This run uses the ASAP7 PDK with modified .lib files. The gates' delay, capacitance and power values were changed, so the results differ from those of the original ASAP7. The other PDK files (.lef, .gds, wire RC) are unchanged.

$ cat config.mk
export PLATFORM = asap7
export DESIGN_NAME = three_voter_sync_flat
export DESIGN_NICKNAME = d
export VERILOG_FILES = /design/src/rtl/three_voter_sync_if.sv /design/src/rtl/three_voter_sync.sv /design/src/flat_wrapper.sv
export SDC_FILE = /design/constraint.sdc
export NUM_CORES = 1
export LEC_CHECK = 0
export ABC_CLOCK_PERIOD_IN_PS = 428
export BUFFER_PORTS_ARGS = -buffer_cell BUFx2_ASAP7_75t_R
export CAP_MARGIN = 20
export CORE_MARGIN = 0.75
export CORE_UTILIZATION = 60
export CORNER = TC
export DETAILED_ROUTE_END_ITERATION = 8
export PLACE_DENSITY = 0.87
export SLEW_MARGIN = 25
export SYNTH_ARGS = -nofsm -noshare
export SYNTH_HDL_FRONTEND = slang
export SYNTH_SLANG_ARGS = --single-unit
export TC_NLDM_LIB_FILES = /design/modified/asap7sc7p5t_AO_RVT_TT_nldm_211120.lib /design/modified/asap7sc7p5t_INVBUF_RVT_TT_nldm_220122.lib /design/modified/asap7sc7p5t_OA_RVT_TT_nldm_211120.lib /design/modified/asap7sc7p5t_SIMPLE_RVT_TT_nldm_211120.lib /design/modified/asap7sc7p5t_SEQ_RVT_TT_nldm_220123.lib
$ cat constraint.sdc
# times in ps, capacitances in fF
create_clock -name clk -period 428 [get_ports clk]
set_clock_uncertainty 5 [all_clocks]
set_input_delay 21.4 -clock clk [delete_from_list [all_inputs] [get_ports clk]]
set_output_delay 21.4 -clock clk [all_outputs]
set_load 1 [all_outputs]
$ cat src/rtl/three_voter_sync_if.sv
// Lane inputs and voted/health outputs of the TMR voter; master drives lanes, slave is the voter.
// Fault flag signals exist only when THREE_VOTER_FAULT_LATCH_EN is defined.
interface three_voter_sync_if #(
    parameter int WIDTH = 1,
    parameter int CNT_W = 8
);
    logic             in_valid;
    logic [WIDTH-1:0] a;
    logic [WIDTH-1:0] b;
    logic [WIDTH-1:0] c;
    logic             clr_cnt;
    logic             out_valid;
    logic [WIDTH-1:0] y;
    logic             err_a;
    logic             err_b;
    logic             err_c;
    logic             all_agree;
    logic [CNT_W-1:0] cnt_a;
    logic [CNT_W-1:0] cnt_b;
    logic [CNT_W-1:0] cnt_c;
`ifdef THREE_VOTER_FAULT_LATCH_EN
    logic             fault_a;
    logic             fault_b;
    logic             fault_c;

    modport master (
        output in_valid, a, b, c, clr_cnt,
        input  out_valid, y, err_a, err_b, err_c, all_agree,
        input  cnt_a, cnt_b, cnt_c, fault_a, fault_b, fault_c
    );
    modport slave (
        input  in_valid, a, b, c, clr_cnt,
        output out_valid, y, err_a, err_b, err_c, all_agree,
        output cnt_a, cnt_b, cnt_c, fault_a, fault_b, fault_c
    );
`else
    modport master (
        output in_valid, a, b, c, clr_cnt,
        input  out_valid, y, err_a, err_b, err_c, all_agree,
        input  cnt_a, cnt_b, cnt_c
    );
    modport slave (
        input  in_valid, a, b, c, clr_cnt,
        output out_valid, y, err_a, err_b, err_c, all_agree,
        output cnt_a, cnt_b, cnt_c
    );
`endif
endinterface

$ cat src/rtl/three_voter_sync.sv
// Registered bitwise 2-of-3 voter with per-lane disagreement flags and saturating counters; 1-cycle latency, no backpressure.
// THREE_VOTER_FAULT_LATCH_EN adds sticky per-lane fault flags and a degraded-mode output mux.
module three_voter_sync #(
    parameter int          WIDTH        = 1,
    parameter int          CNT_W        = 8,
    parameter int unsigned FAULT_THRESH = 16
) (
    input  logic              clk,
    input  logic              rst_n,
    three_voter_sync_if.slave bus
);
    logic [WIDTH-1:0] lane [3];
    logic [WIDTH-1:0] maj;
    logic [WIDTH-1:0] y_d;
    logic [WIDTH-1:0] y_q;
    logic [2:0]       err_d;
    logic [2:0]       err_q;
    logic             agree_d;
    logic             agree_q;
    logic             vld_q;
    logic [CNT_W-1:0] cnt_d [3];
    logic [CNT_W-1:0] cnt_q [3];

    assign lane[0] = bus.a;
    assign lane[1] = bus.b;
    assign lane[2] = bus.c;

    assign maj     = (bus.a & bus.b) | (bus.a & bus.c) | (bus.b & bus.c);
    assign agree_d = (bus.a == bus.b) && (bus.b == bus.c);

`ifdef THREE_VOTER_FAULT_LATCH_EN
    logic [2:0] fault_d;
    logic [2:0] fault_q;

    // With exactly one lane condemned, trust only the AND of the two survivors.
    always_comb begin
        y_d = maj;
        for (int i = 0; i < 3; i++) begin
            err_d[i] = |(lane[i] ^ maj);
        end
        case (fault_q)
            3'b001: begin
                y_d      = lane[1] & lane[2];
                err_d[0] = |(lane[0] ^ y_d);
                err_d[1] = |(lane[1] ^ lane[2]);
                err_d[2] = |(lane[1] ^ lane[2]);
            end
            3'b010: begin
                y_d      = lane[0] & lane[2];
                err_d[1] = |(lane[1] ^ y_d);
                err_d[0] = |(lane[0] ^ lane[2]);
                err_d[2] = |(lane[0] ^ lane[2]);
            end
            3'b100: begin
                y_d      = lane[0] & lane[1];
                err_d[2] = |(lane[2] ^ y_d);
                err_d[0] = |(lane[0] ^ lane[1]);
                err_d[1] = |(lane[0] ^ lane[1]);
            end
            default: begin
                y_d = maj;
            end
        endcase
    end

    always_comb begin
        fault_d = fault_q;
        for (int i = 0; i < 3; i++) begin
            if (bus.clr_cnt) begin
                fault_d[i] = 1'b0;
            end else if (32'(cnt_q[i]) >= FAULT_THRESH) begin
                fault_d[i] = 1'b1;
            end
        end
    end

    always_ff @(posedge clk or negedge rst_n) begin
        if (!rst_n) begin
            fault_q <= '0;
        end else begin
            fault_q <= fault_d;
        end
    end

    assign bus.fault_a = fault_q[0];
    assign bus.fault_b = fault_q[1];
    assign bus.fault_c = fault_q[2];
`else
    always_comb begin
        y_d = maj;
        for (int i = 0; i < 3; i++) begin
            err_d[i] = |(lane[i] ^ maj);
        end
    end
`endif

    // Clear wins over an increment landing in the same cycle; counters stick at all-ones.
    always_comb begin
        for (int i = 0; i < 3; i++) begin
            cnt_d[i] = cnt_q[i];
            if (bus.clr_cnt) begin
                cnt_d[i] = '0;
            end else if (bus.in_valid && err_d[i] && (cnt_q[i] != {CNT_W{1'b1}})) begin
                cnt_d[i] = cnt_q[i] + CNT_W'(1);
            end
        end
    end

    always_ff @(posedge clk or negedge rst_n) begin
        if (!rst_n) begin
            vld_q   <= 1'b0;
            y_q     <= '0;
            err_q   <= '0;
            agree_q <= 1'b0;
            for (int i = 0; i < 3; i++) begin
                cnt_q[i] <= '0;
            end
        end else begin
            vld_q <= bus.in_valid;
            if (bus.in_valid) begin
                y_q     <= y_d;
                err_q   <= err_d;
                agree_q <= agree_d;
            end
            for (int i = 0; i < 3; i++) begin
                cnt_q[i] <= cnt_d[i];
            end
        end
    end

    assign bus.out_valid = vld_q;
    assign bus.y         = y_q;
    assign bus.err_a     = err_q[0];
    assign bus.err_b     = err_q[1];
    assign bus.err_c     = err_q[2];
    assign bus.all_agree = agree_q;
    assign bus.cnt_a     = cnt_q[0];
    assign bus.cnt_b     = cnt_q[1];
    assign bus.cnt_c     = cnt_q[2];
endmodule

$ cat src/flat_wrapper.sv
// flat-port wrapper written by rule: the top's interface ports become plain ports
module three_voter_sync_flat 
#(
    parameter int          WIDTH        = 1,
    parameter int          CNT_W        = 8,
    parameter int unsigned FAULT_THRESH = 16
)
  (clk, rst_n, bus_in_valid, bus_a, bus_b, bus_c, bus_clr_cnt, bus_out_valid, bus_y, bus_err_a, bus_err_b, bus_err_c, bus_all_agree, bus_cnt_a, bus_cnt_b, bus_cnt_c);
  three_voter_sync_if #(.WIDTH(WIDTH), .CNT_W(CNT_W)) bus_i ();
  input  logic clk;
  input  logic rst_n;
  input wire logic [$bits(bus_i.in_valid)-1:0] bus_in_valid;
  input wire logic [$bits(bus_i.a)-1:0] bus_a;
  input wire logic [$bits(bus_i.b)-1:0] bus_b;
  input wire logic [$bits(bus_i.c)-1:0] bus_c;
  input wire logic [$bits(bus_i.clr_cnt)-1:0] bus_clr_cnt;
  output wire logic [$bits(bus_i.out_valid)-1:0] bus_out_valid;
  output wire logic [$bits(bus_i.y)-1:0] bus_y;
  output wire logic [$bits(bus_i.err_a)-1:0] bus_err_a;
  output wire logic [$bits(bus_i.err_b)-1:0] bus_err_b;
  output wire logic [$bits(bus_i.err_c)-1:0] bus_err_c;
  output wire logic [$bits(bus_i.all_agree)-1:0] bus_all_agree;
  output wire logic [$bits(bus_i.cnt_a)-1:0] bus_cnt_a;
  output wire logic [$bits(bus_i.cnt_b)-1:0] bus_cnt_b;
  output wire logic [$bits(bus_i.cnt_c)-1:0] bus_cnt_c;
  assign bus_i.in_valid = bus_in_valid;
  assign bus_i.a = bus_a;
  assign bus_i.b = bus_b;
  assign bus_i.c = bus_c;
  assign bus_i.clr_cnt = bus_clr_cnt;
  assign bus_out_valid = bus_i.out_valid;
  assign bus_y = bus_i.y;
  assign bus_err_a = bus_i.err_a;
  assign bus_err_b = bus_i.err_b;
  assign bus_err_c = bus_i.err_c;
  assign bus_all_agree = bus_i.all_agree;
  assign bus_cnt_a = bus_i.cnt_a;
  assign bus_cnt_b = bus_i.cnt_b;
  assign bus_cnt_c = bus_i.cnt_c;
  three_voter_sync #(.WIDTH(WIDTH), .CNT_W(CNT_W), .FAULT_THRESH(FAULT_THRESH)) u_core (.clk(clk), .rst_n(rst_n), .bus(bus_i));
endmodule
$ cat asap7_excerpts/config.mk
# From asap7/config.mk (excerpt)
# The design's config.mk overrides what is set with ?=.
export DONT_USE_CELLS          = *x1p*_ASAP7* *xp*_ASAP7*
export DONT_USE_CELLS          += SDF* ICG*
export IO_PLACER_H             ?= M4
export IO_PLACER_V             ?= M5
export MIN_ROUTING_LAYER       ?= M2
export MIN_CLK_ROUTING_LAYER   ?= M4
export MAX_ROUTING_LAYER       ?= M7
$ cat asap7_excerpts/tech.lef
# From asap7/lef/asap7_tech_1x_201209.lef (excerpt)
LAYER M2
  TYPE ROUTING ;
  DIRECTION HORIZONTAL ;
  WIDTH 0.018 ;
  PITCH 0.045 0.036 ;
END M2
LAYER M3
  TYPE ROUTING ;
  DIRECTION VERTICAL ;
  PITCH 0.036 ;
  WIDTH 0.018 ;
END M3
LAYER M4
  TYPE ROUTING ;
  DIRECTION HORIZONTAL ;
  PITCH 0.048 ;
  WIDTH 0.024 ;
END M4
LAYER M5
  TYPE ROUTING ;
  DIRECTION VERTICAL ;
  PITCH 0.048 ;
  WIDTH 0.024 ;
END M5
LAYER M6
  TYPE ROUTING ;
  DIRECTION HORIZONTAL ;
  PITCH 0.064 ;
  WIDTH 0.032 ;
END M6
LAYER M7
  TYPE ROUTING ;
  DIRECTION VERTICAL ;
  PITCH 0.064 ;
  WIDTH 0.032 ;
  TYPE ROUTING ;
  DIRECTION VERTICAL ;
END M7
# From asap7/lef/asap7sc7p5t_28_R_1x_220121a.lef (excerpt)
SITE asap7sc7p5t
  CLASS CORE ;
  SIZE 0.054 BY 0.270 ;
END asap7sc7p5t
$ cat asap7_excerpts/setRC.tcl
# From asap7/setRC.tcl (excerpt)
# Resistance in kohm and capacitance in fF, per um of wire. Final timing uses extracted values instead.
set_layer_rc -layer M2 -resistance 4.62311E-02 -capacitance 1.84542E-01
set_layer_rc -layer M3 -resistance 3.63251E-02 -capacitance 1.53955E-01
set_layer_rc -layer M4 -resistance 2.03083E-02 -capacitance 1.89434E-01
set_layer_rc -layer M5 -resistance 1.93005E-02 -capacitance 1.71593E-01
set_layer_rc -layer M6 -resistance 1.18619E-02 -capacitance 1.76146E-01
set_layer_rc -layer M7 -resistance 1.25311E-02 -capacitance 1.47030E-01
set_wire_rc -signal -resistance 3.23151E-02 -capacitance 1.73323E-01
set_wire_rc -clock -resistance 5.13971E-02 -capacitance 1.44549E-01
$ cat asap7_excerpts/modified/cells.lib
/* modified .lib: these are not the original PDK's values */
/* An excerpt, not the whole library; the values are the modified ones that the flow read. It holds,
   for a selection of cell families, the type with the most total area after synthesis of run 1. It
   also covers part of the worst setup path after synthesis of run 1. Some of that path's arcs have
   their delay table, with only the index points near the path's slews and loads. The other tables
   are samples, cut to their first index points. Units and nominal conditions, the same in each
   file, are given once. Everything else is left out. */
/* /design/modified/asap7sc7p5t_AO_RVT_TT_nldm_211120.lib (modified) */
library (asap7sc7p5t_AO_RVT_TT_nldm_211120) {
  delay_model : table_lookup;
  capacitive_load_unit (1,ff);
  leakage_power_unit : "1pW";
  time_unit : "1ps";
  voltage_unit : "1V";
  nom_voltage : 0.7;
  lu_table_template (delay_template_7x7_x1) {
    variable_1 : input_net_transition;
    variable_2 : total_output_net_capacitance;
  }
  cell (AOI21x1_ASAP7_75t_R) {
    area : 0.11664;
    leakage_power () {
      value : 222.178;
    }
    pin (Y) {
      direction : output;
      function : "(!A1 * !B) + (!A2 * !B)";
      max_capacitance : 23.04;
      timing () {
        related_pin : "A2";
        timing_sense : negative_unate;
        timing_type : combinational;
        cell_rise (delay_template_7x7_x1) {
          index_1 ("10, 20");
          index_2 ("0.36, 0.72, 1.44");
          values ( \
            "9.7968, 11.1597, 13.9092", \
            "11.9703, 13.5516, 16.4829" \
          );
        }
      }
    }
    pin (A1) {
      direction : input;
      capacitance : 1.55753;
    }
    pin (A2) {
      direction : input;
      capacitance : 1.3486;
    }
    pin (B) {
      direction : input;
      capacitance : 1.58812;
    }
  }
}
/* /design/modified/asap7sc7p5t_INVBUF_RVT_TT_nldm_220122.lib (modified) */
library (asap7sc7p5t_INVBUF_RVT_TT_nldm_211120) {
  lu_table_template (delay_template_7x7_x1) {
    variable_1 : input_net_transition;
    variable_2 : total_output_net_capacitance;
  }
  power_lut_template (power_template_7x7_x1) {
    variable_1 : input_transition_time;
    variable_2 : total_output_net_capacitance;
  }
  cell (BUFx2_ASAP7_75t_R) {
    area : 0.0729;
    leakage_power () {
      value : 293.316;
    }
    pin (Y) {
      direction : output;
      function : "A";
      max_capacitance : 92.16;
      timing () {
        related_pin : "A";
        timing_sense : positive_unate;
        timing_type : combinational;
        cell_rise (delay_template_7x7_x1) {
          index_1 ("5, 10, 20");
          index_2 ("1.44, 2.88");
          values ( \
            "15.2538, 18.2403", \
            "16.855, 19.7787", \
            "19.7649, 22.7083" \
          );
        }
      }
    }
    pin (A) {
      direction : input;
      capacitance : 0.710591;
    }
  }
  cell (INVx1_ASAP7_75t_R) {
    area : 0.04374;
    leakage_power () {
      value : 84.9236;
    }
    pin (Y) {
      direction : output;
      function : "!A";
      max_capacitance : 46.08;
      timing () {
        related_pin : "A";
        timing_sense : negative_unate;
        timing_type : combinational;
        cell_rise (delay_template_7x7_x1) {
          index_1 ("5, 10");
          index_2 ("0.72, 1.44, 2.88");
          values ( \
            "5.04222, 7.18411, 11.3701", \
            "6.35053, 8.47961, 12.6384" \
          );
        }
      }
      internal_power () {
        related_pin : "A";
        rise_power (power_template_7x7_x1) {
          index_1 ("5, 10, 20");
          index_2 ("0.72, 1.44");
          values ( \
            "0.0923978, 0.0948153", \
            "0.0883401, 0.0906209", \
            "0.0869174, 0.0883591" \
          );
        }
      }
    }
    pin (A) {
      direction : input;
      capacitance : 0.650924;
    }
  }
}
/* /design/modified/asap7sc7p5t_OA_RVT_TT_nldm_211120.lib (modified) */
library (asap7sc7p5t_OA_RVT_TT_nldm_211120) {
  lu_table_template (delay_template_7x7_x1) {
    variable_1 : input_net_transition;
    variable_2 : total_output_net_capacitance;
  }
  power_lut_template (power_template_7x7_x1) {
    variable_1 : input_transition_time;
    variable_2 : total_output_net_capacitance;
  }
  cell (OAI21x1_ASAP7_75t_R) {
    area : 0.11664;
    leakage_power () {
      value : 218.533;
    }
    pin (Y) {
      direction : output;
      function : "(!A1 * !A2) + (!B)";
      max_capacitance : 46.08;
      timing () {
        related_pin : "A1";
        timing_sense : negative_unate;
        timing_type : combinational;
        cell_rise (delay_template_7x7_x1) {
          index_1 ("5, 10, 20");
          index_2 ("0.72, 1.44");
          values ( \
            "7.95533, 10.1497", \
            "9.12342, 11.3398", \
            "11.5463, 13.8777" \
          );
        }
      }
      internal_power () {
        related_pin : "B";
        when : "(!A1 * A2)";
        rise_power (power_template_7x7_x1) {
          index_1 ("5, 10, 20");
          index_2 ("0.72, 1.44");
          values ( \
            "0.309415, 0.312738", \
            "0.300402, 0.306421", \
            "0.296485, 0.298244" \
          );
        }
      }
    }
    pin (A1) {
      direction : input;
      capacitance : 1.17914;
    }
    pin (A2) {
      direction : input;
      capacitance : 1.00965;
    }
    pin (B) {
      direction : input;
      capacitance : 1.32573;
    }
  }
}
/* /design/modified/asap7sc7p5t_SIMPLE_RVT_TT_nldm_211120.lib (modified) */
library (asap7sc7p5t_SIMPLE_RVT_TT_nldm_211120) {
  lu_table_template (delay_template_7x7_x1) {
    variable_1 : input_net_transition;
    variable_2 : total_output_net_capacitance;
  }
  cell (AND3x1_ASAP7_75t_R) {
    area : 0.08748;
    leakage_power () {
      value : 115.874;
    }
    pin (Y) {
      direction : output;
      function : "(A * B * C)";
      max_capacitance : 46.08;
      timing () {
        related_pin : "A";
        timing_sense : positive_unate;
        timing_type : combinational;
        cell_rise (delay_template_7x7_x1) {
          index_1 ("5, 10");
          index_2 ("0.72, 1.44");
          values ( \
            "17.9606, 21.0622", \
            "19.0232, 22.1635" \
          );
        }
      }
    }
    pin (A) {
      direction : input;
      capacitance : 0.672321;
    }
    pin (B) {
      direction : input;
      capacitance : 0.630437;
    }
    pin (C) {
      direction : input;
      capacitance : 0.629611;
    }
  }
  cell (MAJx2_ASAP7_75t_R) {
    area : 0.13122;
    leakage_power () {
      value : 237.936;
    }
    pin (Y) {
      direction : output;
      function : "(A * B) + (A * C) + (B * C)";
      max_capacitance : 92.16;
      timing () {
        related_pin : "A";
        timing_sense : positive_unate;
        timing_type : combinational;
        cell_rise (delay_template_7x7_x1) {
          index_1 ("5, 10");
          index_2 ("1.44, 2.88");
          values ( \
            "17.2271, 20.284", \
            "18.3998, 21.4506" \
          );
        }
      }
    }
    pin (A) {
      direction : input;
      capacitance : 0.818737;
    }
    pin (B) {
      direction : input;
      capacitance : 1.54496;
    }
    pin (C) {
      direction : input;
      capacitance : 1.31384;
    }
  }
  cell (NAND2x1_ASAP7_75t_R) {
    area : 0.08748;
    leakage_power () {
      value : 110.395;
    }
    pin (Y) {
      direction : output;
      function : "(!A) + (!B)";
      max_capacitance : 46.08;
      timing () {
        related_pin : "A";
        timing_sense : negative_unate;
        timing_type : combinational;
        cell_rise (delay_template_7x7_x1) {
          index_1 ("5, 10");
          index_2 ("0.72, 1.44, 2.88");
          values ( \
            "7.67905, 9.87256, 14.1509", \
            "8.94845, 11.214, 15.478" \
          );
        }
      }
    }
    pin (A) {
      direction : input;
      capacitance : 1.34665;
    }
    pin (B) {
      direction : input;
      capacitance : 1.34685;
    }
  }
  cell (NOR2x1_ASAP7_75t_R) {
    area : 0.08748;
    leakage_power () {
      value : 192.848;
    }
    pin (Y) {
      direction : output;
      function : "(!A * !B)";
      max_capacitance : 46.08;
      timing () {
        related_pin : "A";
        timing_sense : negative_unate;
        timing_type : combinational;
        cell_rise (delay_template_7x7_x1) {
          index_1 ("5, 10");
          index_2 ("0.72, 1.44");
          values ( \
            "5.03291, 6.55435", \
            "5.84828, 7.38173" \
          );
        }
      }
    }
    pin (A) {
      direction : input;
      capacitance : 1.37186;
    }
    pin (B) {
      direction : input;
      capacitance : 1.39354;
    }
  }
  cell (OR2x2_ASAP7_75t_R) {
    area : 0.08748;
    pin (Y) {
      direction : output;
      function : "(A) + (B)";
      max_capacitance : 92.16;
      timing () {
        related_pin : "B";
        timing_sense : positive_unate;
        timing_type : combinational;
        cell_fall (delay_template_7x7_x1) {
          index_1 ("10, 20, 40");
          index_2 ("2.88, 5.76, 11.52");
          values ( \
            "22.018, 26.5735, 34.6057", \
            "24.5969, 29.1562, 37.1928", \
            "29.3935, 33.9761, 42.032" \
          );
        }
      }
    }
    pin (A) {
      direction : input;
      capacitance : 0.653665;
    }
    pin (B) {
      direction : input;
      capacitance : 0.671786;
    }
  }
  cell (OR3x1_ASAP7_75t_R) {
    area : 0.08748;
    leakage_power () {
      value : 123.483;
    }
    pin (Y) {
      direction : output;
      function : "(A) + (B) + (C)";
      max_capacitance : 46.08;
      timing () {
        related_pin : "A";
        timing_sense : positive_unate;
        timing_type : combinational;
        cell_fall (delay_template_7x7_x1) {
          index_1 ("20, 40");
          index_2 ("2.88, 5.76");
          values ( \
            "31.3254, 39.5726", \
            "35.8191, 44.0442" \
          );
        }
      }
      timing () {
        related_pin : "C";
        timing_sense : positive_unate;
        timing_type : combinational;
        cell_fall (delay_template_7x7_x1) {
          index_1 ("5, 10, 20, 40");
          index_2 ("0.72, 1.44, 2.88");
          values ( \
            "22.3685, 25.2286, 29.9818", \
            "23.2592, 26.1366, 30.8968", \
            "24.93, 27.8034, 32.5439", \
            "27.8803, 30.7821, 35.5554" \
          );
        }
      }
    }
    pin (A) {
      direction : input;
      capacitance : 0.763047;
    }
    pin (B) {
      direction : input;
      capacitance : 0.71345;
    }
    pin (C) {
      direction : input;
      capacitance : 0.713819;
    }
  }
  cell (TIEHIx1_ASAP7_75t_R) {
    area : 0.04374;
    leakage_power () {
      value : 1.86765;
    }
    pin (H) {
      direction : output;
      function : "1";
    }
  }
  cell (XNOR2x2_ASAP7_75t_R) {
    area : 0.16038;
    leakage_power () {
      value : 548.766;
    }
    pin (Y) {
      direction : output;
      function : "(A * B) + (!A * !B)";
      max_capacitance : 92.16;
      timing () {
        related_pin : "A";
        timing_sense : positive_unate;
        timing_type : combinational;
        when : "B";
        cell_rise (delay_template_7x7_x1) {
          index_1 ("5, 10");
          index_2 ("1.44, 2.88, 5.76");
          values ( \
            "13.4065, 15.669, 19.5545", \
            "14.1133, 16.3756, 20.2618" \
          );
        }
      }
    }
    pin (A) {
      direction : input;
      capacitance : 0.953202;
    }
    pin (B) {
      direction : input;
      capacitance : 0.921541;
    }
  }
}
/* /design/modified/asap7sc7p5t_SEQ_RVT_TT_nldm_220123.lib (modified) */
library (asap7sc7p5t_SEQ_RVT_TT_nldm_220123) {
  lu_table_template (delay_template_7x7) {
    variable_1 : input_net_transition;
    variable_2 : total_output_net_capacitance;
  }
  power_lut_template (passive_power_template_7x1) {
    variable_1 : input_transition_time;
  }
  cell (DFFASRHQNx1_ASAP7_75t_R) {
    area : 0.37908;
    leakage_power () {
      value : 421.29;
    }
    pin (QN) {
      direction : output;
      function : "IQN";
      max_capacitance : 46.08;
      timing () {
        related_pin : "CLK";
        timing_sense : non_unate;
        timing_type : rising_edge;
        cell_fall (delay_template_7x7) {
          index_1 ("5, 10");
          index_2 ("1.44, 2.88, 5.76");
          values ( \
            "32.5545, 37.641, 45.1614", \
            "33.5204, 38.6094, 46.1297" \
          );
        }
      }
    }
    pin (CLK) {
      direction : input;
      capacitance : 0.467528;
      internal_power () {
        when : "(!D * !RESETN * !SETN * !QN)";
        rise_power (passive_power_template_7x1) {
          index_1 ("5, 10, 20");
          values ( \
            "0.320417, 0.31693, 0.311074" \
          );
        }
      }
    }
    pin (D) {
      direction : input;
      capacitance : 0.567296;
    }
    pin (RESETN) {
      direction : input;
      capacitance : 0.747188;
    }
    pin (SETN) {
      direction : input;
      capacitance : 1.09024;
    }
    ff (IQN,IQNN) {
      clear : "!SETN";
      clocked_on : "CLK";
      next_state : "!D";
      preset : "!RESETN";
    }
  }
}
# results with the modified .lib
-- Word-level counts from Yosys, hierarchy flattened
Cells that the tools add are included.
- bits in registers: 30
- bits of input ports: 7
- output and inout port bits: 30
- logic and storage cells: 39
- $add $sub $neg: 3
- eq/ne operators: 5
- mux-type cells: 6
- bitwise gates (word level): 8
- reduce and logical (&&, ||, !) cells: 10
- operators with widths (cell ; number):
    $mux 8 ; 6
    $add 8x1->8 const B ; 3
    $ne 8x8->1 const B ; 3
    $logic_and 1x1->1 ; 7
    $reduce_bool 2->1 ; 3
    $and 1x1->1 ; 3
    $xor 1x1->1 ; 3
    $eq 1x1->1 ; 2
    $or 1x1->1 ; 2

-- Depth between registers and ports, before layout
Gate-level depths: netlist of run 1.
- depth in word-level cells: 8
- gate-level depth with buffers: 6
- depth with buffers taken out: 5

-- Least setup slack after synthesis of run 1
No wires, ideal clock.
- path type: register to register
- start point: reg u_core.cnt_q, in the netlist u_core.bus.cnt_c[0]
- end point: reg u_core.cnt_q, in the netlist u_core.bus.cnt_c[7]
- setup time: 13.9 ps
- arrival time: 170.8 ps
- required time: 409.1 ps
- setup slack: 238.3 ps
- cell stages (with the launch flop): 6
- path buffers: 0
- period minus slack after synthesis: 189.7 ps
- cell sequence: DFFASRHQNx1 OR3x1 OR3x1 OR2x2 OR3x1 AOI21x1
- cells in the longest elaborated chain, start to end: 3
- elaborated cells on any way between the ends: 6
- those cells by class: add/sub (1); eq/ne (1); mux (2); reduce/logical (2)
- ends and longest elaborated chain (item ; line ; source):
    start, declared ; three_voter_sync.sv:22 ; logic [CNT_W-1:0] cnt_q [3];
    start signal, assigned by index ; three_voter_sync.sv:126 ; cnt_q[i] <= cnt_d[i];
    $add 8x1->8 or $ne 8x8->1 (tied branches) ; three_voter_sync.sv:104, three_voter_sync.sv:103 ;
    $mux 8 or $logic_and 1x1->1 (tied branches) ; three_voter_sync.sv:103 ; end else if (bus.in_valid && err_d[i] && (cnt_q[i] != {CNT_W{1'b1}})) begin
    $mux 8 or $reduce_bool 2->1 (tied branches) ; n/a ;
Several ways; a longest one is shown, not always the timed one. The select of a mux whose other input is x is not followed.
A chain may end at the register's enable or synchronous reset.

-- Worst setup path in the final report of run 1
Same ends and word-level chain as after synthesis.

-- Cells and area after synthesis of run 1, for the excerpt's cell types
- cells by type (cell type ; number ; area of all instances (sq um)):
    DFFASRHQNx1 ; 30 ; 11.372
    INVx1 ; 36 ; 1.575
    OAI21x1 ; 13 ; 1.516
    OR3x1 ; 13 ; 1.137
    AOI21x1 ; 7 ; 0.816
    AND3x1 ; 8 ; 0.700
    XNOR2x2 ; 4 ; 0.642
    NOR2x1 ; 6 ; 0.525
    OR2x2 ; 5 ; 0.437
    NAND2x1 ; 2 ; 0.175
    BUFx2 ; 2 ; 0.146
    MAJx2 ; 1 ; 0.131
    TIEHIx1 ; 1 ; 0.044
    types not in the excerpt (15) ; 46 ; 4.928
    all cells ; 174 ; 24.144

-- Cell delays on the worst setup path before layout of run 1
No wires, ideal clock.
- path type: register to register
- launch clock arrival: 0.0 ps
- arcs (cell type ; arc ; transitions ; input slew (ps) ; output load (fF) ; cell delay (ps) ; output arrival (ps)):
    DFFASRHQNx1 ; CLK to QN ; rise to fall ; 0.0 ; 4.32 ; 40.4 ; 40.4
    OR3x1 ; A to Y ; fall to fall ; 26.5 ; 4.96 ; 38.7 ; 79.2
    OR3x1 ; C to Y ; fall to fall ; 31.6 ; 1.68 ; 30.3 ; 109.5
    OR2x2 ; B to Y ; fall to fall ; 14.9 ; 3.11 ; 23.6 ; 133.1
    OR3x1 ; C to Y ; fall to fall ; 13.5 ; 1.35 ; 26.3 ; 159.5
    AOI21x1 ; A2 to Y ; fall to rise ; 13.1 ; 0.57 ; 11.3 ; 170.8
- arrival time: 170.8 ps
- required time: 409.1 ps
- setup slack: 238.3 ps

# results with the modified .lib
==> results.json, run 1 <==
{
  "startpoint_type": "flop",
  "period_share_pct": 46.67,
  "final_hold_viol_count": 0,
  "io_pins": 37,
  "worst-slew-pin-transition_ps": 116.5,
  "synthCells": 174,
  "ys_warn_count": 1,
  "synthDistinctLibCells": 28,
  "layout_min_cycle_time_ps": 199.7,
  "dr.pass1.iters": 2,
  "fillers": 223,
  "io_buffers": 36,
  "syn_area_sq_um": 24.14,
  "syn_area_per_cell_sq_um": 0.1388,
  "crit_top_cell": "OR3x1",
  "crit_buf_inv": 0,
  "maxCapViolCount": 0,
  "cp_cell_sequence": "OR3x1 -> OR3x1 -> OR2x2 -> OR3x1 -> AOI21x1",
  "grt_pass1_vias": 1663,
  "dr.first_iter.drc_count": 62,
  "placed_area_sq_um": 29.00,
  "grt_use_m2_pct": 19.31,
  "cp_top_family": "simple AND/OR/NAND/NOR gates",
  "grt_pass1_wl_um": 681,
  "grt_max_degree": 31,
  "crit_fanout": 5,
  "grt_use_m3_pct": 17.50,
  "start_util_pct": 61.54,
  "numCtsBuffers": 5,
  "area_growth_syn_to_layout_pct": 22.71,
  "ant_nets": 0,
  "grt_use_total_pct": 8.782,
  "setup.worst_path.start": "u_core.bus.cnt_c[0]",
  "synth_seq_area_share_pct": 47.10,
  "die_y_um": 7.843,
  "worstPathRequired_ps": 456,
  "power_leakage_nw": 35.68,
  "worstReg2RegStart": "u_core.bus.cnt_c[0]",
  "routed-via-count": 1748,
  "setup_viol": 0,
  "row_count": 23,
  "cts_sinks": 30,
  "fmax_mhz": 5006,
  "run_status": "finished, final reports clean",
  "busiest_layer": "M2",
  "min_path_type": "input port to async pin",
  "wl_per_cell_um": 1.384,
  "rsz0062_at_grt": "no",
  "critPathSlowestCell": "DFFASRHQNx1",
  "dp_hpwl_um": 304.2,
  "maxSlewHeadroom_pct": 63.60,
  "crit_arrival_ps": 228,
  "postLayoutCellArea_sq_um": 29.63,
  "chipWidth_um": 7.843,
  "use_m4_pct": 3.364,
  "clk_path_buf_depth": 2,
  "fin_nets": 251,
  "clk_pin_slew_worst_paths_ps": 23,
  "power-per-cell-area_mw_per_mm2": 4121,
  "grt.overflow.total": 0,
  "crit_type": "flop to flop",
  "core_area_sq_um": 39.23,
  "clock_latency_ps": 45,
  "htree_num_levels": 2,
  "cts_resized": 0,
  "synth-seq-cells": 30,
  "worst_path_largest_cell_delay_ps": 45,
  "drive_gt1_share_pct": 33.33,
  "peakVddDrop_mv": 1.891,
  "n_antenna_cell": 0,
  "drc_errors": 0,
  "cts-root-buf": "BUFx2",
  "gp_congestion": 0.4946,
  "viasPerCell": 6.048,
  "die_area_sq_um": 61.51,
  "slew_violations": 0,
  "cts_tree": "done",
  "final.setup.tns_ps": 0,
  "totalWireLength_um": 400,
  "end_kind": "flop"
}
[cell usage in the layout (no fill, tap or decap), drive strengths merged]
cell type	instances
MAJ	1
INV	37
OR3	13
AND3	8
NOR3	1
OA211	7
OR2	6
NOR2	6
AND4	2
AOI21	7
BUF	44
AOI211	2
DFFASRHQN	30
NAND2	2
AND2	6
TIEHI	30
OR4	8
AO21	8
OA21	7
OR5	1
OAI21	13
XNOR2	4
[kinds of logic after synthesis]
family,Yosys count,share of synthesized area (%)
other cells,1,0.1812
xor+xnor,4,2.657
fa+ha+maj,1,0.5435
simple gates,53,20.59
buf+inv,41,8.514
compound gates,44,20.41
flops,30,47.10
[worst register-to-register path, stage delays in order (launching register included)]
cell and delay, ps:
DFFASRHQNx1 45, OR3x1 42, OR3x1 33, OR2x2 25, OR3x1 27, AOI21x1 12
[registers in the layout, summed over array words and instances (netlist names)]
signal	cells
u_core.bus.all_agree	1
u_core.bus.cnt_a	8
u_core.bus.cnt_b	8
u_core.err_q	3
u_core.bus.cnt_c	8
u_core.bus.out_valid	1
u_core.bus.y	1
[worst paths after layout]
kind	to	slack, ps	depth (start not counted)
worst max register to register	u_core.bus.cnt_c[7]	228	5
worst max-delay path	u_core.bus.cnt_c[7]	228	5
worst min-delay path	u_core.bus.cnt_c[7]	2	1
max in group asynchronous	u_core.bus.cnt_b[2]	393	1
min in group clk	u_core.bus.out_valid	8	2
worst min register to register	u_core.err_q[1]	27	1
[metal layers]
metal / up-vias / routed length, um
M4: 25 / 41
M2: 942 / 144
M6: 0 / 0
M5: 0 / 19
M7: - / 0
M1: 686 / -
M3: 95 / 195
[synthesized netlist by cell type (all sizes together)]
cell,number,share of area (%)
AOI21,7,3.4
AND3,8,2.9
OAI21,13,6.3
AND2,6,2.2
OA211,7,3.4
NAND2,2,0.72
DFFASRHQN,30,47
MAJ,1,0.54
NOR3,1,0.66
OA21,7,3.0
OR2,6,2.3
XNOR2,4,2.7
OR4,8,3.5
AO21,8,3.0
INV,37,6.9
AND4,2,0.97
NOR2,6,2.2
BUF,4,1.6
AOI211,2,1.4
OR5,1,0.48
TIEHI,1,0.18
OR3,13,4.7
[final cells by class]
type                       instances  area [sq um]  area share [%]
timing repair buffer              38         2.770           9.350
inverter                          37         1.677           5.659
sequential                        30         11.37           38.39
tap                               46         1.341           4.528
multi-input combinational        102         10.67           36.02
tie                               30         1.312           4.429
clock buffer                       6        0.4811           1.624
[report_power, final]
group | switching [mW] | internal [mW]
clock network | 0.0261 | 0.0126
registers | 0.00208 | 0.0619
logic | 0.0133 | 0.00609
total | 0.0415 | 0.0806
[per-stage QoR]
| stage | hold WS [ps] | instances | util, % | total power [mW] | setup WS, ps |
|---|---|---|---|---|---|
| finish | 2.015 | 289 | 75.51 | 0.1221 | 228.3 |
| global route | 2.829 | 289 | 75.51 | 0.1268 | 224.7 |
| CTS | 3.425 | 289 | 75.51 | 0.1225 | 229.6 |
| detailed placement | 28.12 | 281 | 73.91 | 0.08495 | 222.2 |
| global placement | 27.93 | 281 | 73.91 | 0.08480 | 224.9 |
| floorplan | 4.549 | 203 | - | 0.07925 | 238.3 |
[repair_timing]
action	in CTS	in global routing
hold endpoints to repair	7	0
setup buffers	0	0
hold buffers	2	0
(Power assumes the default switching activity.)
==> run 2, diff against run 1 <==
--- a/config.mk
+++ b/config.mk
@@ -5,14 +5,15 @@
 export SDC_FILE = /design/constraint.sdc
 export NUM_CORES = 1
 export LEC_CHECK = 0
-export ABC_CLOCK_PERIOD_IN_PS = 428
+export ABC_AREA = 1
+export ABC_CLOCK_PERIOD_IN_PS = 190
 export BUFFER_PORTS_ARGS = -buffer_cell BUFx2_ASAP7_75t_R
 export CAP_MARGIN = 20
 export CORE_MARGIN = 0.75
-export CORE_UTILIZATION = 60
+export CORE_UTILIZATION = 58
 export CORNER = TC
 export DETAILED_ROUTE_END_ITERATION = 8
-export PLACE_DENSITY = 0.87
+export PLACE_DENSITY = 0.82
 export SLEW_MARGIN = 25
 export SYNTH_ARGS = -nofsm -noshare
 export SYNTH_HDL_FRONTEND = slang
==> constraint.sdc (replaced) <==
# times in ps, capacitances in fF
create_clock -name clk -period 190 [get_ports clk]
set_clock_uncertainty 5 [all_clocks]
set_input_delay 9.5 -clock clk [delete_from_list [all_inputs] [get_ports clk]]
set_output_delay 9.5 -clock clk [all_outputs]
set_load 1 [all_outputs]
# results with the modified .lib
==> run 2 against run 1 <==
  * Sequential cell count stayed put
  * Sequential power is 140% higher
  * Wire length is 27% higher
  * Core utilization is 0.70 points lower
  * Design area is 29% higher
  * Sequential share of layout area is 8.7 points lower
  * Critical path depth is 3 higher
  * Global-route usage is 0.17 points higher
  * Setup slack worse by 200 ps
  * Critical endpoint is now u_core.bus.cnt_c[1]
  * Largest cell class is now multi-input gates
==> results.json, run 2 <==
{
  "syn_area_per_cell_sq_um": 0.1308,
  "cts_resized": 0,
  "swShare_pct": 39.86,
  "final_hold_viol_count": 0,
  "synth_commonest_cells": "70 x NOR2x1, 46 x INVx1, 30 x DFFASRHQNx1",
  "ys_warn_count": 1,
  "setup_viol": 0,
  "netSwitchingPower_mw": 0.1319,
  "grt_pass1_vias": 2043,
  "grt.overflow.total": 0,
  "pwr-share-seq_pct": 45.6,
  "ant_nets": 0,
  "die_y_um": 8.841,
  "fmax_mhz": 6300,
  "end_kind": "flop",
  "io_pins": 37,
  "clk_pin_slew_worst_paths_ps": 29,
  "htree_num_levels": 2,
  "yosysTopAreaCellShare_pct": 36.38,
  "power_leakage_nw": 51.89,
  "yosys.area.top_type": "DFFASRHQNx1",
  "worstPathRequired_ps": 222,
  "viasPerCell": 5.592,
  "critPathSlowestCell": "DFFASRHQNx1",
  "grt_pass1_wl_um": 888,
  "crit_arrival_ps": 191,
  "maxCapViolCount": 0,
  "final_common_cell": "NOR2x1",
  "area_growth_syn_to_layout_pct": 22.48,
  "run_status": "finished, final reports clean",
  "crit_fanout": 8,
  "slew_violations": 0,
  "die_area_sq_um": 78.16,
  "final.setup.tns_ps": 0,
  "synthCells": 239,
  "clock_latency_ps": 48,
  "period_share_pct": 83.54,
  "power-per-cell-area_mw_per_mm2": 8644,
  "fin_nets": 329,
  "peakVddDrop_mv": 2.852,
  "cts_tree": "done",
  "drive_gt1_share_pct": 27.55,
  "synth_area_leaders": "DFFASRHQNx1 36%, NOR2x1 20%, NOR3x1 15%",
  "rsz0062_at_grt": "no",
  "power_mw": 0.3310,
  "ys.flop_type": "DFFASRHQNx1",
  "async_reset_ff_share_pct": 100.0,
  "min_path_type": "input port to async pin",
  "p_clk_share_pct": 32.4,
  "gp_congestion": 0.5516,
  "dr.first_iter.drc_count": 11,
  "layout_min_cycle_time_ps": 158.7,
  "wl_per_cell_um": 1.352,
  "crit_type": "flop to flop",
  "totalWireLength_um": 507,
  "dp_hpwl_um": 386.1,
  "drc_errors": 0,
  "syn_area_sq_um": 31.26,
  "yosys.cell_count.top_type": "NOR2x1",
  "routed-via-count": 2097,
  "cts_sinks": 30,
  "io_buffers": 36,
  "fillers": 287,
  "row_count": 26,
  "maxSlewHeadroom_pct": 62.69,
  "grt_use_total_pct": 8.953,
  "grt_max_degree": 31,
  "p_comb_share_pct": 22.0,
  "worst_path_largest_cell_delay_ps": 50,
  "internal_power_mw": 0.1990,
  "crit_top_cell": "NOR2x1",
  "core_area_sq_um": 51.18,
  "clk_path_buf_depth": 2,
  "worst-slew-pin-transition_ps": 119.4,
  "synth_seq_area_share_pct": 36.38,
  "start_util_pct": 61.08,
  "n_antenna_cell": 0,
  "dr.pass1.iters": 3,
  "final_cell_mix": "70 x NOR2x1, 48 x BUFx2, 46 x INVx1",
  "cp_cell_sequence": "NOR3x1 -> INVx1 -> NOR3x1 -> NOR2x2 -> INVx5 -> NOR2x1 -> NOR2x1 -> NOR2x1",
  "numCtsBuffers": 5,
  "startpoint_type": "flop",
  "synthDistinctLibCells": 22,
  "synth-seq-cells": 30,
  "chipWidth_um": 8.841,
  "cts-root-buf": "BUFx2"
}
## run 2: what timing repair did
item / CTS / global route
endpoints found under the hold margin: 37 / 0
hold buffers: 7 / 0
setup buffers: 0 / 0
## run 2: path summary, 6_finish.rpt
path | start | endpoint | slack, ps | cells after the start
worst max-delay path | u_core.bus.cnt_c[2] | u_core.bus.cnt_c[1] | 31 | 8
worst min-delay path | rst_n | u_core.bus.cnt_c[0] | 2 | 2
worst max register to register | u_core.bus.cnt_c[2] | u_core.bus.cnt_c[1] | 31 | 8
worst min register to register | u_core.err_q[2] | u_core.err_q[2] | 27 | 1
max in group asynchronous | rst_n | u_core.bus.out_valid | 155 | 2
min in group clk | bus_in_valid | u_core.bus.out_valid | 4 | 3
## run 2: cell families after synthesis
kind of cell	count (synthesis)	synth area share [%]
flip-flops	30	36.38
XOR/XNOR	12	6.157
buffers and inverters	56	8.815
other	1	0.1399
AO/OA/AOI/OAI	20	7.090
AND/OR/NAND/NOR	120	41.42
## run 2: layer usage
layer | routed length [um] | global-route usage, % | up-vias
M6 | 0 | 0 | 0
M7 | 0 | 0 | -
M5 | 17 | 2.740 | 0
M2 | 185 | 19.15 | 1133
M4 | 38 | 3.090 | 26
M3 | 266 | 18.44 | 86
M1 | - | - | 852
## run 2: final cells by class
class / count / area [sq um] / share of cell area, %
tie cells: 30 / 1.312 / 3.427
inverters: 52 / 2.435 / 6.359
well taps: 52 / 1.516 / 3.960
repair buffers: 51 / 3.893 / 10.17
flip-flops and latches: 30 / 11.37 / 29.70
clock inverters: 1 / 0.07290 / 0.1904
clock buffers: 7 / 0.5978 / 1.561
multi-input cells: 152 / 17.09 / 44.63
## run 2: stage by stage
step	worst slack (ps)	cell area, sq um	util, %	hold WS (ps)	std cells
6_report	31.27	38.29	74.81	1.633	375
4_1_cts	31.35	38.29	74.81	1.967	375
3_3_place_gp	28.24	37.11	72.51	22.46	360
2_1_floorplan	33.41	32.53	-	-7.351	268
3_5_place_dp	25.38	37.11	72.51	22.51	360
5_1_grt	25.49	38.29	74.81	1.570	375
## run 2: critical path: cells and delay by family (launching register included)
kind | cells | cell delay [ps]
buf+inv | 2 | 25
flops | 1 | 50
simple gates | 6 | 64
## run 2: power groups by stage
| stage | Clock [mW] | Combinational (mW) | Sequential [mW] |
|---|---|---|---|
| 5_1_grt | 0.115 | 0.0773 | 0.151 |
| 3_3_place_gp | 0 | 0.0697 | 0.155 |
| 3_5_place_dp | 0 | 0.0702 | 0.155 |
| 6_report | 0.107 | 0.0728 | 0.151 |
| 2_1_floorplan | 0 | 0.0514 | 0.155 |
| 4_1_cts | 0.108 | 0.0730 | 0.151 |
==> run 3, diff against run 2 <==
--- a/config.mk
+++ b/config.mk
@@ -6,7 +6,7 @@
 export NUM_CORES = 1
 export LEC_CHECK = 0
 export ABC_AREA = 1
-export ABC_CLOCK_PERIOD_IN_PS = 190
+export ABC_CLOCK_PERIOD_IN_PS = 160
 export BUFFER_PORTS_ARGS = -buffer_cell BUFx2_ASAP7_75t_R
 export CAP_MARGIN = 20
 export CORE_MARGIN = 0.75
==> constraint.sdc (replaced) <==
# times in ps, capacitances in fF
create_clock -name clk -period 160 [get_ports clk]
set_clock_uncertainty 5 [all_clocks]
set_input_delay 8 -clock clk [delete_from_list [all_inputs] [get_ports clk]]
set_output_delay 8 -clock clk [all_outputs]
set_load 1 [all_outputs]
# results with the modified .lib
==> run 3 against run 2 <==
  * The flow now finishes with violations (negative hold slack)
  * Combinational power rose by 31%
  * Power rose by 21%
  * Critical path depth fell by 5
  * Global-route usage fell by 0.39 points
  * Sequential power rose by 17%
  * Non-clock buffer count rose by 16
  * First-iteration DRC count rose to 3.4 times the previous value
  * Sequential cell count did not move
  * Critical path type is now flop to output pin
==> results.json, run 3 (synthesis gave the netlist of run 2 again) <==
{
  "final_common_cell": "NOR2x1",
  "setup_viol": 0,
  "grt_use_total_pct": 8.560,
  "cts_sinks": 30,
  "gp_congestion": 0.5354,
  "violations": "negative hold slack",
  "maxCapViolCount": 0,
  "worst-slew-pin-transition_ps": 122.8,
  "fmax_mhz": 6507,
  "power_leakage_nw": 59.86,
  "grt_pass1_wl_um": 869,
  "start_util_pct": 61.08,
  "numCtsBuffers": 5,
  "power_mw": 0.3991,
  "io_buffers": 36,
  "dr.first_iter.drc_count": 37,
  "totalWireLength_um": 499,
  "io_pins": 37,
  "dp_hpwl_um": 378.7,
  "die_area_sq_um": 78.16,
  "final_cell_mix": "70 x NOR2x1, 47 x BUFx2, 44 x INVx1",
  "power-per-cell-area_mw_per_mm2": 9943,
  "chipWidth_um": 8.841,
  "htree_num_levels": 2,
  "stdcell_count": 391,
  "grt_pass1_vias": 2093,
  "end_kind": "output pin",
  "cts_tree": "done",
  "core_area_sq_um": 51.18,
  "ant_nets": 0,
  "drc_errors": 0,
  "peakVddDrop_mv": 2.983,
  "run_status": "finished, violations left",
  "viasPerCell": 5.509,
  "grt_max_degree": 31,
  "die_y_um": 8.841,
  "worstPathRequired_ps": 147,
  "clock_latency_ps": 48,
  "crit_fanout": 4,
  "maxSlewHeadroom_pct": 61.61,
  "layout_min_cycle_time_ps": 153.7,
  "min_path_type": "input port to async pin",
  "grt.overflow.total": 0,
  "slew_violations": 0,
  "row_count": 26,
  "n_antenna_cell": 0,
  "drive_gt1_share_pct": 31.86,
  "area_growth_syn_to_layout_pct": 28.40,
  "crit_type": "flop to output pin",
  "final_hold_viol_count": 5,
  "dr.pass1.iters": 2,
  "period_share_pct": 96.05,
  "crit_arrival_ps": 141,
  "routed-via-count": 2154,
  "dp.cells": 371,
  "fin_nets": 345,
  "wl_per_cell_um": 1.276,
  "final.setup.tns_ps": 0,
  "startpoint_type": "flop",
  "clk_pin_slew_worst_paths_ps": 27,
  "holdWs_ps": -0.7490,
  "clk_path_buf_depth": 2,
  "cts-root-buf": "BUFx2",
  "rsz0062_at_grt": "no"
}
-- run 3: cell count changes in the layout (fill, tap and decap cells not counted), sizes merged --
cell,previous run,this run
BUF,58,74
-- run 3: per-stage QoR --
step / cell area [sq um] / util (%) / setup slack [ps]
floorplan: 32.53 / - / 3.406
global placement: 38.24 / 74.73 / 5.973
detailed placement: 38.24 / 74.73 / 3.932
CTS: 39.58 / 77.35 / 1.261
global route: 40.14 / 78.43 / 0.1658
finish: 40.14 / 78.43 / 6.318
-- run 3: report_power, final --
part,internal [mW],switching [mW],leakage (nW),total [mW]
Combinational,0.0299,0.0658,51.9,0.0957
Clock,0.0422,0.0840,1.45,0.126
Sequential,0.170,0.00733,6.47,0.177
Total,0.242,0.157,59.9,0.399
-- run 3: critical path: stages, from the launching register on --
cell	delay (ps)
DFFASRHQNx1	40
BUFx3	24
INVx1	11
BUFx2	18
-- run 3: worst paths after layout --
| path | cells past startpoint | end | slack (ps) | from |
|---|---|---|---|---|
| max in group asynchronous | 2 | u_core.bus.cnt_b[2] | 124 | rst_n |
| worst min register to register | 1 | u_core.err_q[2] | 28 | u_core.err_q[2] |
| worst max register to register | 7 | u_core.bus.cnt_c[6] | 8 | u_core.bus.cnt_c[0] |
| worst max-delay path | 3 | bus_cnt_a[4] | 6 | u_core.bus.cnt_a[4] |
| min in group clk | 3 | u_core.bus.out_valid | 4 | bus_in_valid |
| worst min-delay path | 2 | u_core.bus.cnt_a[1] | -0.7 | rst_n |
-- run 3: metal layers --
layer	up-vias	wire, um	track usage (%)
M7	-	0	0
M6	0	0	0
M5	0	14	2.573
M4	27	33	2.717
M3	93	258	17.42
M2	1150	193	18.85
M1	884	-	-
-- run 3: timing repair --
| item | CTS | global route |
|---|---|---|
| setup buffers | 2 | 4 |
| gates resized for setup | 0 | 4 |
| pin swaps | 0 | 1 |
| endpoints found under the hold margin | 37 | 0 |
| gates cloned | 0 | 0 |
| setup endpoints to repair | 2 | 5 |
| hold buffers | 6 | 0 |
-- run 3: final cells by class --
| cell class | instances | area (sq um) |
|---|---|---|
| inverter | 52 | 2.464 |
| timing repair buffer | 67 | 5.657 |
| fill | 262 | 11.04 |
| clock inverter | 1 | 0.07290 |
| clock buffer | 7 | 0.5978 |
| tie | 30 | 1.312 |
| sequential | 30 | 11.37 |
| tap | 52 | 1.516 |
| multi-input combinational | 152 | 17.15 |
